**config.mk**
```make
export PLATFORM = ihp-sg13g2
export DESIGN_NAME = memory_arbiter_flat
export DESIGN_NICKNAME = d
export VERILOG_FILES = /design/src/rtl/memory_arbiter_if.sv /design/src/rtl/memory_arbiter.sv /design/src/flat_wrapper.sv
export SDC_FILE = /design/constraint.sdc
export NUM_CORES = 1
export LEC_CHECK = 0
export BUFFER_PORTS_ARGS = -buffer_cell sg13g2_buf_2
export CAP_MARGIN = 20
export CORE_ASPECT_RATIO = 1.25
export CORE_MARGIN = 18
export CORE_UTILIZATION = 41
export DETAILED_ROUTE_END_ITERATION = 16
export PLACE_DENSITY_LB_ADDON = 0.05
export SETUP_SLACK_MARGIN = 0.1
export SLEW_MARGIN = 30
export SYNTH_ARGS = -nofsm -noshare
export SYNTH_HDL_FRONTEND = slang
export SYNTH_SLANG_ARGS = --single-unit
```
**constraint.sdc**
```tcl
create_clock -name clk -period 1 [get_ports clk]
set_clock_uncertainty 0.15 [all_clocks]
set_input_delay 0.2 -clock clk [delete_from_list [all_inputs] [get_ports clk]]
set_output_delay 0.2 -clock clk [all_outputs]
set_load 0.03 [all_outputs]
```
**src/rtl/memory_arbiter_if.sv**
```systemverilog
// rtl/memory_arbiter_if.sv - host/cpu request ports and register_file port bundle for memory_arbiter
interface memory_arbiter_if;
  logic       host_req;
  logic       host_wr;
  logic [7:0] host_addr;
  logic [7:0] host_wdata;
  logic       host_gnt;
  logic       host_rvalid;
  logic [7:0] host_rdata;

  logic       cpu_req;
  logic       cpu_wr;
  logic [7:0] cpu_addr;
  logic [7:0] cpu_wdata;
  logic       cpu_gnt;
  logic       cpu_rvalid;
  logic [7:0] cpu_rdata;

  logic       mem_wr;
  logic [7:0] mem_addr;
  logic [7:0] mem_wdata;
  logic [7:0] mem_rdata;

  // Arbiter side
  modport slave (
    input  host_req, host_wr, host_addr, host_wdata,
    output host_gnt, host_rvalid, host_rdata,
    input  cpu_req, cpu_wr, cpu_addr, cpu_wdata,
    output cpu_gnt, cpu_rvalid, cpu_rdata,
    output mem_wr, mem_addr, mem_wdata,
    input  mem_rdata
  );

  // Requesters plus register_file side
  modport master (
    output host_req, host_wr, host_addr, host_wdata,
    input  host_gnt, host_rvalid, host_rdata,
    output cpu_req, cpu_wr, cpu_addr, cpu_wdata,
    input  cpu_gnt, cpu_rvalid, cpu_rdata,
    input  mem_wr, mem_addr, mem_wdata,
    output mem_rdata
  );
endinterface

```
**src/rtl/memory_arbiter.sv**
```systemverilog
// rtl/memory_arbiter.sv - two-requester round-robin memory arbiter; optional MEM_ARB_HOST_PRIORITY_EN
module memory_arbiter #(
  parameter int MAX_BURST = 4
) (
  input  logic             clk,
  input  logic             reset,
  memory_arbiter_if.slave  bus
);

  typedef enum logic [1:0] {IDLE, GNT_HOST, GNT_CPU} state_t;

  localparam logic [3:0] BURST_LAST = 4'(MAX_BURST - 1);

  state_t     r_state;
  logic [3:0] r_cnt;
  logic       r_last_cpu;     // 1: cpu was the most recent grantee
  logic       r_host_gnt;
  logic       r_cpu_gnt;
  logic       r_host_rvalid;
  logic       r_cpu_rvalid;
  logic [7:0] r_host_rdata;
  logic [7:0] r_cpu_rdata;

  state_t     w_next;
  logic       w_host_beat;
  logic       w_cpu_beat;
  logic       w_burst_done;
  logic       w_host_preempt;
  logic       w_cpu_preempt;
  logic       w_idle_pick_host;

  assign w_host_beat  = (r_state == GNT_HOST) && bus.host_req;
  assign w_cpu_beat   = (r_state == GNT_CPU) && bus.cpu_req;
  assign w_burst_done = (r_cnt == BURST_LAST);

`ifdef MEM_ARB_HOST_PRIORITY_EN
  assign w_idle_pick_host = 1'b1;
  assign w_host_preempt   = 1'b0;
`else
  assign w_idle_pick_host = r_last_cpu;
  assign w_host_preempt   = w_burst_done && bus.cpu_req;
`endif
  assign w_cpu_preempt = w_burst_done && bus.host_req;

  // Next grant owner: leave on owner release or on an exhausted burst with the other side waiting
  always_comb begin
    w_next = r_state;
    unique case (r_state)
      IDLE: begin
        if (bus.host_req && bus.cpu_req) w_next = w_idle_pick_host ? GNT_HOST : GNT_CPU;
        else if (bus.host_req)           w_next = GNT_HOST;
        else if (bus.cpu_req)            w_next = GNT_CPU;
      end
      GNT_HOST: begin
        if (!bus.host_req)      w_next = bus.cpu_req ? GNT_CPU : IDLE;
        else if (w_host_preempt) w_next = GNT_CPU;
      end
      GNT_CPU: begin
        if (!bus.cpu_req)       w_next = bus.host_req ? GNT_HOST : IDLE;
        else if (w_cpu_preempt) w_next = GNT_HOST;
      end
      default: w_next = IDLE;
    endcase
  end

  // Grant FSM: state, registered grants, saturating beat counter and round-robin memory
  always_ff @(posedge clk or negedge reset) begin
    if (!reset) begin
      r_state    <= IDLE;
      r_cnt      <= 4'd0;
      r_last_cpu <= 1'b1;
      r_host_gnt <= 1'b0;
      r_cpu_gnt  <= 1'b0;
    end else begin
      r_state    <= w_next;
      r_host_gnt <= (w_next == GNT_HOST);
      r_cpu_gnt  <= (w_next == GNT_CPU);
      if (w_next != r_state)
        r_cnt <= 4'd0;
      else if ((w_host_beat || w_cpu_beat) && !w_burst_done)
        r_cnt <= r_cnt + 4'd1;
      if (w_next == GNT_HOST) r_last_cpu <= 1'b0;
      else if (w_next == GNT_CPU) r_last_cpu <= 1'b1;
    end
  end

  // Read return: capture register_file data one cycle after a read beat
  always_ff @(posedge clk or negedge reset) begin
    if (!reset) begin
      r_host_rvalid <= 1'b0;
      r_cpu_rvalid  <= 1'b0;
      r_host_rdata  <= 8'h00;
      r_cpu_rdata   <= 8'h00;
    end else begin
      r_host_rvalid <= w_host_beat && !bus.host_wr;
      r_cpu_rvalid  <= w_cpu_beat && !bus.cpu_wr;
      if (w_host_beat && !bus.host_wr) r_host_rdata <= bus.mem_rdata;
      if (w_cpu_beat && !bus.cpu_wr)   r_cpu_rdata  <= bus.mem_rdata;
    end
  end

  assign bus.mem_wr    = w_host_beat ? bus.host_wr    : (w_cpu_beat ? bus.cpu_wr    : 1'b0);
  assign bus.mem_addr  = w_host_beat ? bus.host_addr  : (w_cpu_beat ? bus.cpu_addr  : 8'h00);
  assign bus.mem_wdata = w_host_beat ? bus.host_wdata : (w_cpu_beat ? bus.cpu_wdata : 8'h00);

  assign bus.host_gnt    = r_host_gnt;
  assign bus.cpu_gnt     = r_cpu_gnt;
  assign bus.host_rvalid = r_host_rvalid;
  assign bus.cpu_rvalid  = r_cpu_rvalid;
  assign bus.host_rdata  = r_host_rdata;
  assign bus.cpu_rdata   = r_cpu_rdata;

endmodule
```
**src/flat_wrapper.sv**
```systemverilog
// flat-port wrapper written by rule: the top's interface ports become plain ports
module memory_arbiter_flat 
#(
  parameter int MAX_BURST = 4
)
  (clk, reset, bus_host_req, bus_host_wr, bus_host_addr, bus_host_wdata, bus_host_gnt, bus_host_rvalid, bus_host_rdata, bus_cpu_req, bus_cpu_wr, bus_cpu_addr, bus_cpu_wdata, bus_cpu_gnt, bus_cpu_rvalid, bus_cpu_rdata, bus_mem_wr, bus_mem_addr, bus_mem_wdata, bus_mem_rdata);
  memory_arbiter_if bus_i ();
  input  logic clk;
  input  logic reset;
  input wire logic [$bits(bus_i.host_req)-1:0] bus_host_req;
  input wire logic [$bits(bus_i.host_wr)-1:0] bus_host_wr;
  input wire logic [$bits(bus_i.host_addr)-1:0] bus_host_addr;
  input wire logic [$bits(bus_i.host_wdata)-1:0] bus_host_wdata;
  output wire logic [$bits(bus_i.host_gnt)-1:0] bus_host_gnt;
  output wire logic [$bits(bus_i.host_rvalid)-1:0] bus_host_rvalid;
  output wire logic [$bits(bus_i.host_rdata)-1:0] bus_host_rdata;
  input wire logic [$bits(bus_i.cpu_req)-1:0] bus_cpu_req;
  input wire logic [$bits(bus_i.cpu_wr)-1:0] bus_cpu_wr;
  input wire logic [$bits(bus_i.cpu_addr)-1:0] bus_cpu_addr;
  input wire logic [$bits(bus_i.cpu_wdata)-1:0] bus_cpu_wdata;
  output wire logic [$bits(bus_i.cpu_gnt)-1:0] bus_cpu_gnt;
  output wire logic [$bits(bus_i.cpu_rvalid)-1:0] bus_cpu_rvalid;
  output wire logic [$bits(bus_i.cpu_rdata)-1:0] bus_cpu_rdata;
  output wire logic [$bits(bus_i.mem_wr)-1:0] bus_mem_wr;
  output wire logic [$bits(bus_i.mem_addr)-1:0] bus_mem_addr;
  output wire logic [$bits(bus_i.mem_wdata)-1:0] bus_mem_wdata;
  input wire logic [$bits(bus_i.mem_rdata)-1:0] bus_mem_rdata;
  assign bus_i.host_req = bus_host_req;
  assign bus_i.host_wr = bus_host_wr;
  assign bus_i.host_addr = bus_host_addr;
  assign bus_i.host_wdata = bus_host_wdata;
  assign bus_host_gnt = bus_i.host_gnt;
  assign bus_host_rvalid = bus_i.host_rvalid;
  assign bus_host_rdata = bus_i.host_rdata;
  assign bus_i.cpu_req = bus_cpu_req;
  assign bus_i.cpu_wr = bus_cpu_wr;
  assign bus_i.cpu_addr = bus_cpu_addr;
  assign bus_i.cpu_wdata = bus_cpu_wdata;
  assign bus_cpu_gnt = bus_i.cpu_gnt;
  assign bus_cpu_rvalid = bus_i.cpu_rvalid;
  assign bus_cpu_rdata = bus_i.cpu_rdata;
  assign bus_mem_wr = bus_i.mem_wr;
  assign bus_mem_addr = bus_i.mem_addr;
  assign bus_mem_wdata = bus_i.mem_wdata;
  assign bus_i.mem_rdata = bus_mem_rdata;
  memory_arbiter #(.MAX_BURST(MAX_BURST)) u_core (.clk(clk), .reset(reset), .bus(bus_i));
endmodule
```
* Word level (Yosys, flattened, before mapping)
Cells that the tools add are included.
** Word-level totals
- Register bits :: 27
- Output and inout bits :: 37
- Word-level logic and storage cells :: 52
** Cells by class
- Add/subtract/negate cells :: 1
- Equal/unequal tests :: 6
- Muxes and demuxes :: 21
- Reduce and logical (&&, ||, !) cells :: 15
** Operator list (number)
- two-way mux 8 bit :: 4
- two-way mux 2 bit :: 9
- logical AND 1 bit :: 8
- two-way mux 4 bit :: 2
- case mux 2 bit (3 select lines) :: 1
- two-way mux 1 bit :: 5
- adder 4 x 1 -> 4 bit, second input constant :: 1
- equality test 2 x 1 -> 1 bit, second input constant :: 2
- equality test 2 bit, second input constant :: 2
- equality test 4 x 2 -> 1 bit, second input constant :: 1
- nonzero test 2 bit :: 2
- zero test 1 bit :: 3
- zero test 2 bit :: 1
- != test 2 bit :: 1
- logical OR 1 bit :: 1

* Logic depth before layout (Yosys ltp)
Gate-level depths: netlist of the first run.
- Word-level depth :: 8
- Depth in mapped cells :: 7
- Mapped depth without buffers :: 4

* Worst setup path before layout of the first run
Ideal clock, no wire load.
- Kind :: register to output
- Start point :: register u_core.bus.cpu_gnt (netlist name)
- End point :: output bus_mem_addr[0]
- Arrival time :: 0.930 ns
- Data required time :: 0.650 ns
- Slack :: -0.280 ns
- Cell stages (with the launch flop) :: 7
- Cells stage by stage :: dfrbpq_1 -> buf_8 -> nand2_1 -> nor2_2 -> buf_2 -> a22oi_1 -> inv_1
** RTL lines
- to (decl) :: line flat_wrapper.sv:25 : output wire logic [$bits(bus_i.mem_addr)-1:0] bus_mem_addr;

==> results of run 1 <==
## power by group through the flow
stage	clock, mW	sequential (mW)	combinational, mW
4_1_cts	0.420	1.78	1.05
3_5_place_dp	0	1.80	0.937
2_1_floorplan	0	2.01	0.338
6_report	0.419	1.78	1.14
3_3_place_gp	0	1.79	0.910
5_1_grt	0.464	1.80	1.19
## cell usage in the layout (no fill, tap or decap)
cell	n
buf_2	71
buf_8	24
dfrbpq_1	20
buf_1	19
a22oi_1	18
inv_2	17
mux2_1	17
buf_4	15
nand4_1	5
inv_1	5
dfrbpq_2	5
nor2_2	4
nand3_1	4
nand2_1	4
a21oi_1	3
nor2b_1	3
nand2_2	2
o21ai_1	2
or3_1	2
nand3b_1	2
a221oi_1	2
a21oi_2	2
xnor2_1	2
nor2_1	2
nor3_1	2
buf_16	2
or2_1	1
and2_2	1
a21o_1	1
nor4_2	1
## worst paths after layout
path / end / from / cells past startpoint / slack (ns)
max: bus_mem_addr[7] / u_core.bus.cpu_gnt / 7 / -0.31
min: u_core.bus.host_rdata[6] / bus_mem_rdata[6] / 2 / 0.04
min reg2reg: u_core.bus.host_rdata[3] / u_core.bus.host_rdata[3] / 1 / 0.17
max in group asynchronous: u_core.bus.host_rdata[3] / reset / 2 / 0.41
min in group asynchronous: u_core.bus.cpu_rvalid / reset / 1 / 0.10
max reg2reg: u_core.r_cnt[2] / u_core.bus.host_gnt / 8 / -0.22
## worst reg2reg max path, delay by kind of cell (launching register included)
family                 cells  stage delay (ns)
DFF                        1             0.20
AOI/OAI and AO/OA          1             0.07
and+or+nand+nor            2             0.19
muxes                      1             0.16
buffers and inverters      4             0.34
## cell type report
cell class / count / area, µm²
clock buffers: 5 / 72.6
clock inverters: 3 / 16.3
fillers: 262 / 1640
inverters: 19 / 134
multi-input cells: 80 / 987
flip-flops and latches: 25 / 1230
repair buffers: 126 / 1580
## sequential cells by signal (all words and copies together) (netlist names)
name	cells
u_core.bus.cpu_rdata	8
u_core.bus.host_rdata	8
u_core.r_cnt	4
u_core.bus.cpu_gnt	1
u_core.bus.cpu_rvalid	1
u_core.bus.host_gnt	1
u_core.bus.host_rvalid	1
u_core.r_last_cpu	1
## per-stage QoR
| step | power, mW | hold WS, ns | setup TNS [ns] | worst slack [ns] | instance area [µm²] |
|---|---|---|---|---|---|
| floorplan | 2.35 | 0.121 | -3.63 | -0.134 | 2510 |
| global placement | 2.70 | 0.157 | -5.47 | -0.204 | 3360 |
| detailed placement | 2.73 | 0.160 | -5.93 | -0.242 | 3360 |
| CTS | 3.26 | 0.0425 | -7.67 | -0.302 | 3820 |
| global route | 3.46 | 0.0354 | -10.74 | -0.382 | 4030 |
| finish | 3.34 | 0.0444 | -8.35 | -0.310 | 4030 |
## repair_timing
item                                    in CTS  in global routing
endpoints found under the setup margin      44                 48
setup buffers                                5                  5
hold buffers                                 0                  0
resized for setup                           46                 28
pin swaps                                   17                 15
## kinds of logic after synthesis
logic type	after synthesis
buf+inv	28
xor+xnor	2
simple gates	33
compound gates	28
flops	25
mux	17
## metal layers
metal   global-route usage (%)  up-vias  wire length, µm
Metal4                   0.433        0              221
Metal2                    20.7      676             3760
Metal5                       0        -                0
Metal1                       -      739                -
Metal3                    11.0       46             3110
==> impl_metrics.env, run 1 <==
export IMPL_synthTopCellsByArea="dfrbpq_1 (51%), mux2_1 (13%), a22oi_1 (8.1%)"
export IMPL_syn_cell_area_um2=2420
export IMPL_outcome="finished with violations"
export IMPL_yosysWarningCount=1
export IMPL_cpPeakStageDelay_ns=0.20
export IMPL_p_int_mw=2.45
export IMPL_cp_max_fo=8
export IMPL_wl_per_cell_um=27.5
export IMPL_cts_clk_slew_worst_paths_ns=0.05
export IMPL_initial_core_util_pct=42.7
export IMPL_synthCells=133
export IMPL_grt_pass1_vias=1472
export IMPL_initialDrtViolationCount=83
export IMPL_post_synth_top_count_cell="dfrbpq_1"
export IMPL_failed_checks="setup timing"
export IMPL_final_hold_viol_count=0
export IMPL_dp_hpwl_um=5440
export IMPL_crit_path_frequent_cell="buf_8"
export IMPL_cpMaxStageDelayCell="dfrbpq_2"
export IMPL_path_buf_inv=4
export IMPL_cts_buffer_depth=2
export IMPL_leakage_nw=144
export IMPL_synth_top_area_share_pct=50.6
export IMPL_hp_class="input pin to flip-flop"
export IMPL_p_sw_uw=885
export IMPL_slew_viol_final=0
export IMPL_diodes=0
export IMPL_die_w_um=105
export IMPL_ys_seq_elements=25
export IMPL_placed_cells=240
export IMPL_path_delay_family="buffers and inverters"
export IMPL_rows=22
export IMPL_drv_fanout=0
export IMPL_rsz0062_at_grt="true"
export IMPL_clock_latency_ns=0.20
export IMPL_drc=0
export IMPL_die_h_um=122
export IMPL_synth_nets=179
export IMPL_routabilityCongestion=0.507
export IMPL_grt_ovfl_total=0
export IMPL_swShare_pct=26.5
export IMPL_synthToLayoutAreaGrowth_pct=66.3
export IMPL_detail_route_antenna_nets=0
export IMPL_antenna_found_initial=0
export IMPL_grt_use_total_pct=7.67
export IMPL_synth_cell_types=24
export IMPL_arrival_ns=0.96
export IMPL_dieArea_um2=12800
export IMPL_cts_sink_count=25
export IMPL_layout_cells_non_filler=258
export IMPL_comb_power_share_pct=34.0
export IMPL_cp_start_kind="flip-flop"
export IMPL_ys_seq_area_share_pct=50.6
export IMPL_worst_slack_ns=-0.310
export IMPL_grt_max_degree=9
export IMPL_yosys_area_top_type="dfrbpq_1"
export IMPL_synth_simple_area_share_pct=12.8
export IMPL_min_period_over_period_pct=131
export IMPL_cts_buffers=5
export IMPL_finalSetupViolCount=42
export IMPL_grt_pass1_wl_um=10500
export IMPL_end_kind="output pin"
export IMPL_maxCapViolations=0
export IMPL_final_core_util_pct=71.1
export IMPL_drive_gt1_share_pct=55.8
export IMPL_first_pass_iters=5
export IMPL_synthMuxAreaShare_pct=12.7
export IMPL_synth_commonest_cells="dfrbpq_1 (25), inv_1 (19), a22oi_1 (18), mux2_1 (17), nand2_1 (6)"
export IMPL_synthFlopType="dfrbpq_1"
export IMPL_synth_compound_area_share_pct=12.4
export IMPL_via_per_inst=5.66
export IMPL_n_tap_cell=0
export IMPL_num_vias=1461
export IMPL_cts_root_buf="buf_4"
export IMPL_p_clk_share_pct=12.6
export IMPL_worstMarginPinSlew_ns=0.178
export IMPL_wirelength_um=7090
export IMPL_fmax_ghz=0.763
export IMPL_nets=303
export IMPL_synth_comb_area_leader="simple AND/OR/NAND/NOR gates"
export IMPL_seq_power_share_pct=53.4
export IMPL_io_buffers=82
export IMPL_slew_headroom_pct=92.9
export IMPL_crit_type="flip-flop to output pin"
export IMPL_synthXorXnorAreaFrac_pct=1.20
export IMPL_p_per_area_nw_per_um2=829
export IMPL_core_area_um2=5670
export IMPL_path_cells="nor2b_1, and2_2, buf_8, buf_8, a22oi_1, inv_2, buf_8"
export IMPL_min_period_ns=1.31
export IMPL_avgSynthCellArea_um2=18.2
export IMPL_ir_drop_uv=9370
export IMPL_ctsHtreeMaxLevel=2
export IMPL_io_pins=83
export IMPL_cts_tree="done"
export IMPL_cp_required_ns=0.65
Note: power is estimated with default switching activity, not from simulation.
==> run 2, diff against run 1 <==
--- a/config.mk
+++ b/config.mk
@@ -13,6 +13,7 @@
 export DETAILED_ROUTE_END_ITERATION = 16
 export PLACE_DENSITY_LB_ADDON = 0.05
 export SETUP_SLACK_MARGIN = 0.1
+export SKIP_CTS_REPAIR_TIMING = 1
 export SLEW_MARGIN = 30
 export SYNTH_ARGS = -nofsm -noshare
 export SYNTH_HDL_FRONTEND = slang
==> impl_metrics.env, run 2 (synthesized netlist as in run 1, its figures left out) <==
export IMPL_outcome="finished with violations"
export IMPL_failed_checks="setup timing"
export IMPL_io_buffers=82
export IMPL_grt_max_degree=9
export IMPL_cp_max_fo=8
export IMPL_drc=0
export IMPL_total_power_mw=3.30
export IMPL_cpPeakStageDelay_ns=0.20
export IMPL_initial_core_util_pct=42.7
export IMPL_pre_cts_slack_ns=-0.242
export IMPL_whs_ns=0.0475
export IMPL_min_period_ns=1.33
export IMPL_worstMarginPinSlew_ns=0.176
export IMPL_slew_headroom_pct=93.0
export IMPL_cts_buffer_depth=2
export IMPL_clock_latency_ns=0.20
export IMPL_grt_pass1_vias=1438
export IMPL_io_pins=83
export IMPL_p_per_area_nw_per_um2=834
export IMPL_dieArea_um2=12800
export IMPL_die_h_um=122
export IMPL_cts_clk_slew_worst_paths_ns=0.05
export IMPL_grt_ovfl_total=0
export IMPL_cts_sink_count=25
export IMPL_cp_start_kind="flip-flop"
export IMPL_ctsHtreeMaxLevel=2
export IMPL_grt_use_total_pct=7.06
export IMPL_maxCapViolations=0
export IMPL_final_hold_viol_count=0
export IMPL_hp_class="input pin to flip-flop"
export IMPL_final_common_cell="buf_2"
export IMPL_path_cells="nor2b_1, and2_2, buf_8, buf_8, a22oi_1, inv_2, buf_8"
export IMPL_min_period_over_period_pct=133
export IMPL_dp_hpwl_um=5440
export IMPL_rows=22
export IMPL_slew_viol_final=0
export IMPL_drv_fanout=0
export IMPL_die_w_um=105
export IMPL_end_kind="output pin"
export IMPL_num_vias=1426
export IMPL_grt_pass1_wl_um=9680
export IMPL_rsz0062_at_grt="true"
export IMPL_wl_per_cell_um=27.7
export IMPL_wirelength_um=7070
export IMPL_worst_slack_ns=-0.328
export IMPL_arrival_ns=0.98
export IMPL_antenna_found_initial=0
export IMPL_finalSetupViolCount=40
export IMPL_nets=300
export IMPL_initialDrtViolationCount=77
export IMPL_diodes=0
export IMPL_drive_gt1_share_pct=56.1
export IMPL_ir_drop_uv=8470
export IMPL_final_cell_mix="buf_2 (74), buf_8 (24), dfrbpq_1 (21), a22oi_1 (18)"
export IMPL_detail_route_antenna_nets=0
export IMPL_first_pass_iters=5
export IMPL_num_fill_cells=272
export IMPL_leakage_nw=146
export IMPL_routabilityCongestion=0.507
export IMPL_crit_type="flip-flop to output pin"
export IMPL_core_area_um2=5670
export IMPL_cp_required_ns=0.65
export IMPL_via_per_inst=5.59
export IMPL_cts_buffers=5
export IMPL_crit_path_frequent_cell="buf_8"
export IMPL_layout_cells_non_filler=255
export IMPL_placed_cells=240
export IMPL_cts_tree="done"
export IMPL_cts_root_buf="buf_4"
export IMPL_synthToLayoutAreaGrowth_pct=63.4
export IMPL_cpMaxStageDelayCell="dfrbpq_2"
export IMPL_ff2ff_setup_slack_ns=-0.15
export IMPL_fmax_ghz=0.753
export IMPL_n_tap_cell=0
==> run 2: worst paths after layout <==
kind,start,cells past startpoint,endpoint
worst max-delay path,u_core.bus.cpu_gnt,7,bus_mem_addr[7]
worst min-delay path,bus_mem_rdata[6],2,u_core.bus.host_rdata[6]
worst max register to register,u_core.bus.cpu_gnt,7,u_core.r_cnt[2]
worst min register to register,u_core.bus.host_rdata[3],1,u_core.bus.host_rdata[3]
max in group asynchronous,reset,2,u_core.r_cnt[1]
min in group asynchronous,reset,1,u_core.bus.cpu_rvalid
==> run 2: through the flow <==
step                setup TNS (ns)  util (%)  area (µm²)
CTS                          -7.21      60.9        3450
floorplan                    -3.63         -        2510
detailed placement           -5.93      59.3        3360
global route                 -9.06      69.8        3960
finish                       -6.87      69.8        3960
global placement             -5.47      59.3        3360
==> run 2: area by class of cell <==
cell class / count / area [µm²] / area share [%]
Clock inverter: 3 / 16.3 / 0.413
Clock buffer: 5 / 72.6 / 1.83
Multi-Input combinational cell: 80 / 987 / 24.9
Timing Repair Buffer: 123 / 1520 / 38.3
Sequential cell: 25 / 1230 / 31.1
Inverter: 19 / 134 / 3.39
==> run 2: metal layers <==
layer   wire [µm]  global-route usage (%)  share of wire [%]
Metal5          0                       0                  0
Metal4        178                   0.158                2.5
Metal3       3070                    10.8                 43
Metal2       3820                    18.4                 54
==> run 2: critical path, delay by kind of cell (launching register included) <==
family / cells / cell delay [ns]
AO/OA/AOI/OAI: 1 / 0.13
buffers and inverters: 4 / 0.33
flip-flops: 1 / 0.20
AND/OR/NAND/NOR: 2 / 0.12
==> run 2: power by group <==
group          internal, mW  switching, mW
logic                 0.534          0.566
registers              1.69         0.0898
clock network         0.194          0.221
==> run 3, diff against run 2 <==
--- a/config.mk
+++ b/config.mk
@@ -10,9 +10,10 @@
 export CORE_ASPECT_RATIO = 1.25
 export CORE_MARGIN = 18
 export CORE_UTILIZATION = 41
+export CTS_CLUSTER_SIZE = 6
 export DETAILED_ROUTE_END_ITERATION = 16
 export PLACE_DENSITY_LB_ADDON = 0.05
-export SETUP_SLACK_MARGIN = 0.1
+export SETUP_SLACK_MARGIN = 0.02
 export SKIP_CTS_REPAIR_TIMING = 1
 export SLEW_MARGIN = 30
 export SYNTH_ARGS = -nofsm -noshare
==> impl_metrics.env, run 3 (synthesized netlist as in run 1, its figures left out) <==
export IMPL_cts_clk_slew_worst_paths_ns=0.05
export IMPL_io_buffers=82
export IMPL_drv_fanout=0
export IMPL_n_tap_cell=0
export IMPL_num_vias=1411
export IMPL_placed_cells=241
export IMPL_cp_start_kind="flip-flop"
export IMPL_rows=22
export IMPL_outcome="finished with violations"
export IMPL_crit_type="flip-flop to output pin"
export IMPL_via_per_inst=5.47
export IMPL_cp_required_ns=0.65
export IMPL_final_cell_mix="buf_2 (72), buf_8 (29), dfrbpq_1 (21), buf_1 (20), a22oi_1 (18)"
export IMPL_hp_class="input pin to flip-flop"
export IMPL_grt_max_degree=9
export IMPL_end_kind="output pin"
export IMPL_worstMarginPinSlew_ns=0.212
export IMPL_ctsHtreeMaxLevel=2
export IMPL_fmax_ghz=0.763
export IMPL_initialDrtViolationCount=73
export IMPL_final_hold_viol_count=0
export IMPL_nets=303
export IMPL_wl_per_cell_um=26.7
export IMPL_initial_core_util_pct=42.7
export IMPL_slew_headroom_pct=91.5
export IMPL_p_per_area_nw_per_um2=817
export IMPL_cts_buffer_depth=2
export IMPL_cts_tree="done"
export IMPL_leakage_nw=147
export IMPL_grt_pass1_wl_um=9050
export IMPL_drive_gt1_share_pct=55.4
export IMPL_min_period_over_period_pct=131
export IMPL_grt_ovfl_total=0
export IMPL_maxCapViolations=0
export IMPL_cp_max_fo=6
export IMPL_die_w_um=105
export IMPL_clock_latency_ns=0.19
export IMPL_antenna_found_initial=0
export IMPL_rsz0062_at_grt="true"
export IMPL_first_pass_iters=4
export IMPL_num_fill_cells=255
export IMPL_detail_route_antenna_nets=0
export IMPL_io_pins=83
export IMPL_dieArea_um2=12800
export IMPL_grt_pass1_vias=1370
export IMPL_finalSetupViolCount=41
export IMPL_failed_checks="setup timing"
export IMPL_worst_slack_ns=-0.311
export IMPL_pre_cts_slack_ns=-0.227
export IMPL_routabilityCongestion=0.497
export IMPL_min_period_ns=1.31
export IMPL_synthToLayoutAreaGrowth_pct=66.3
export IMPL_dp_hpwl_um=5330
export IMPL_cts_sink_count=25
export IMPL_ir_drop_uv=11000
export IMPL_layout_cells_non_filler=258
export IMPL_slew_viol_final=0
export IMPL_die_h_um=122
export IMPL_whs_ns=0.0519
export IMPL_drc=0
export IMPL_cts_root_buf="buf_4"
export IMPL_diodes=0
export IMPL_arrival_ns=0.96
export IMPL_core_area_um2=5670
export IMPL_wirelength_um=6900
export IMPL_final_common_cell="buf_2"
export IMPL_grt_use_total_pct=6.60
export IMPL_cts_buffers=5
==> run 3: cell count changes in the layout (fill, tap and decap cells not counted), sizes merged <==
cell / change
buf: +3
==> run 3: worst max-delay path, cell delays in order (launching register included) <==
cell and delay, ns:
dfrbpq_2 0.21, nand2_2 0.05, nor2_2 0.15, buf_8 0.13, a22oi_1 0.10, inv_2 0.06
buf_8 0.08
==> run 3: final cells by class <==
type	count	area [µm²]	area share [%]
clock buffer	5	72.6	1.80
clock inverter	3	16.3	0.405
inverter	19	134	3.33
multi-input combinational	80	987	24.5
sequential	25	1230	30.6
timing repair buffer	126	1590	39.4
==> run 3: routing by layer <==
metal,wire (µm),share of wire (%),track usage (%),vias up
Metal4,101,1.5,0,0
Metal1,-,-,-,739
Metal3,2370,34,8.54,20
Metal5,0,0,0,-
Metal2,4430,64,19.5,652
==> run 3: where the power goes <==
group	internal, mW	total [mW]	switching [mW]
logic	0.539	1.10	0.562
clock network	0.194	0.409	0.215
registers	1.69	1.78	0.0902
==> run 3: path summary, 6_finish.rpt <==
check | slack (ns) | from | endpoint | cells after the start
worst min-delay path | 0.05 | bus_mem_rdata[7] | u_core.bus.host_rdata[7] | 2
min in group asynchronous | 0.09 | reset | u_core.bus.cpu_rdata[7] | 1
max in group asynchronous | 0.33 | reset | u_core.bus.cpu_rdata[4] | 2
worst max register to register | -0.19 | u_core.bus.cpu_gnt | u_core.r_cnt[2] | 7
worst max-delay path | -0.31 | u_core.bus.cpu_gnt | bus_mem_wdata[2] | 6
worst min register to register | 0.17 | u_core.bus.cpu_rdata[2] | u_core.bus.cpu_rdata[2] | 1
==> run 3: through the flow <==
stage               util, %  total power, mW  cell area [µm²]  setup TNS, ns
detailed placement     59.2             2.72             3350          -6.87
CTS                    60.8             3.12             3440          -7.53
global route           71.1             3.42             4030         -10.17
floorplan                 -             2.35             2510          -3.63
global placement       59.2             2.70             3350          -6.25
finish                 71.1             3.29             4030          -7.51
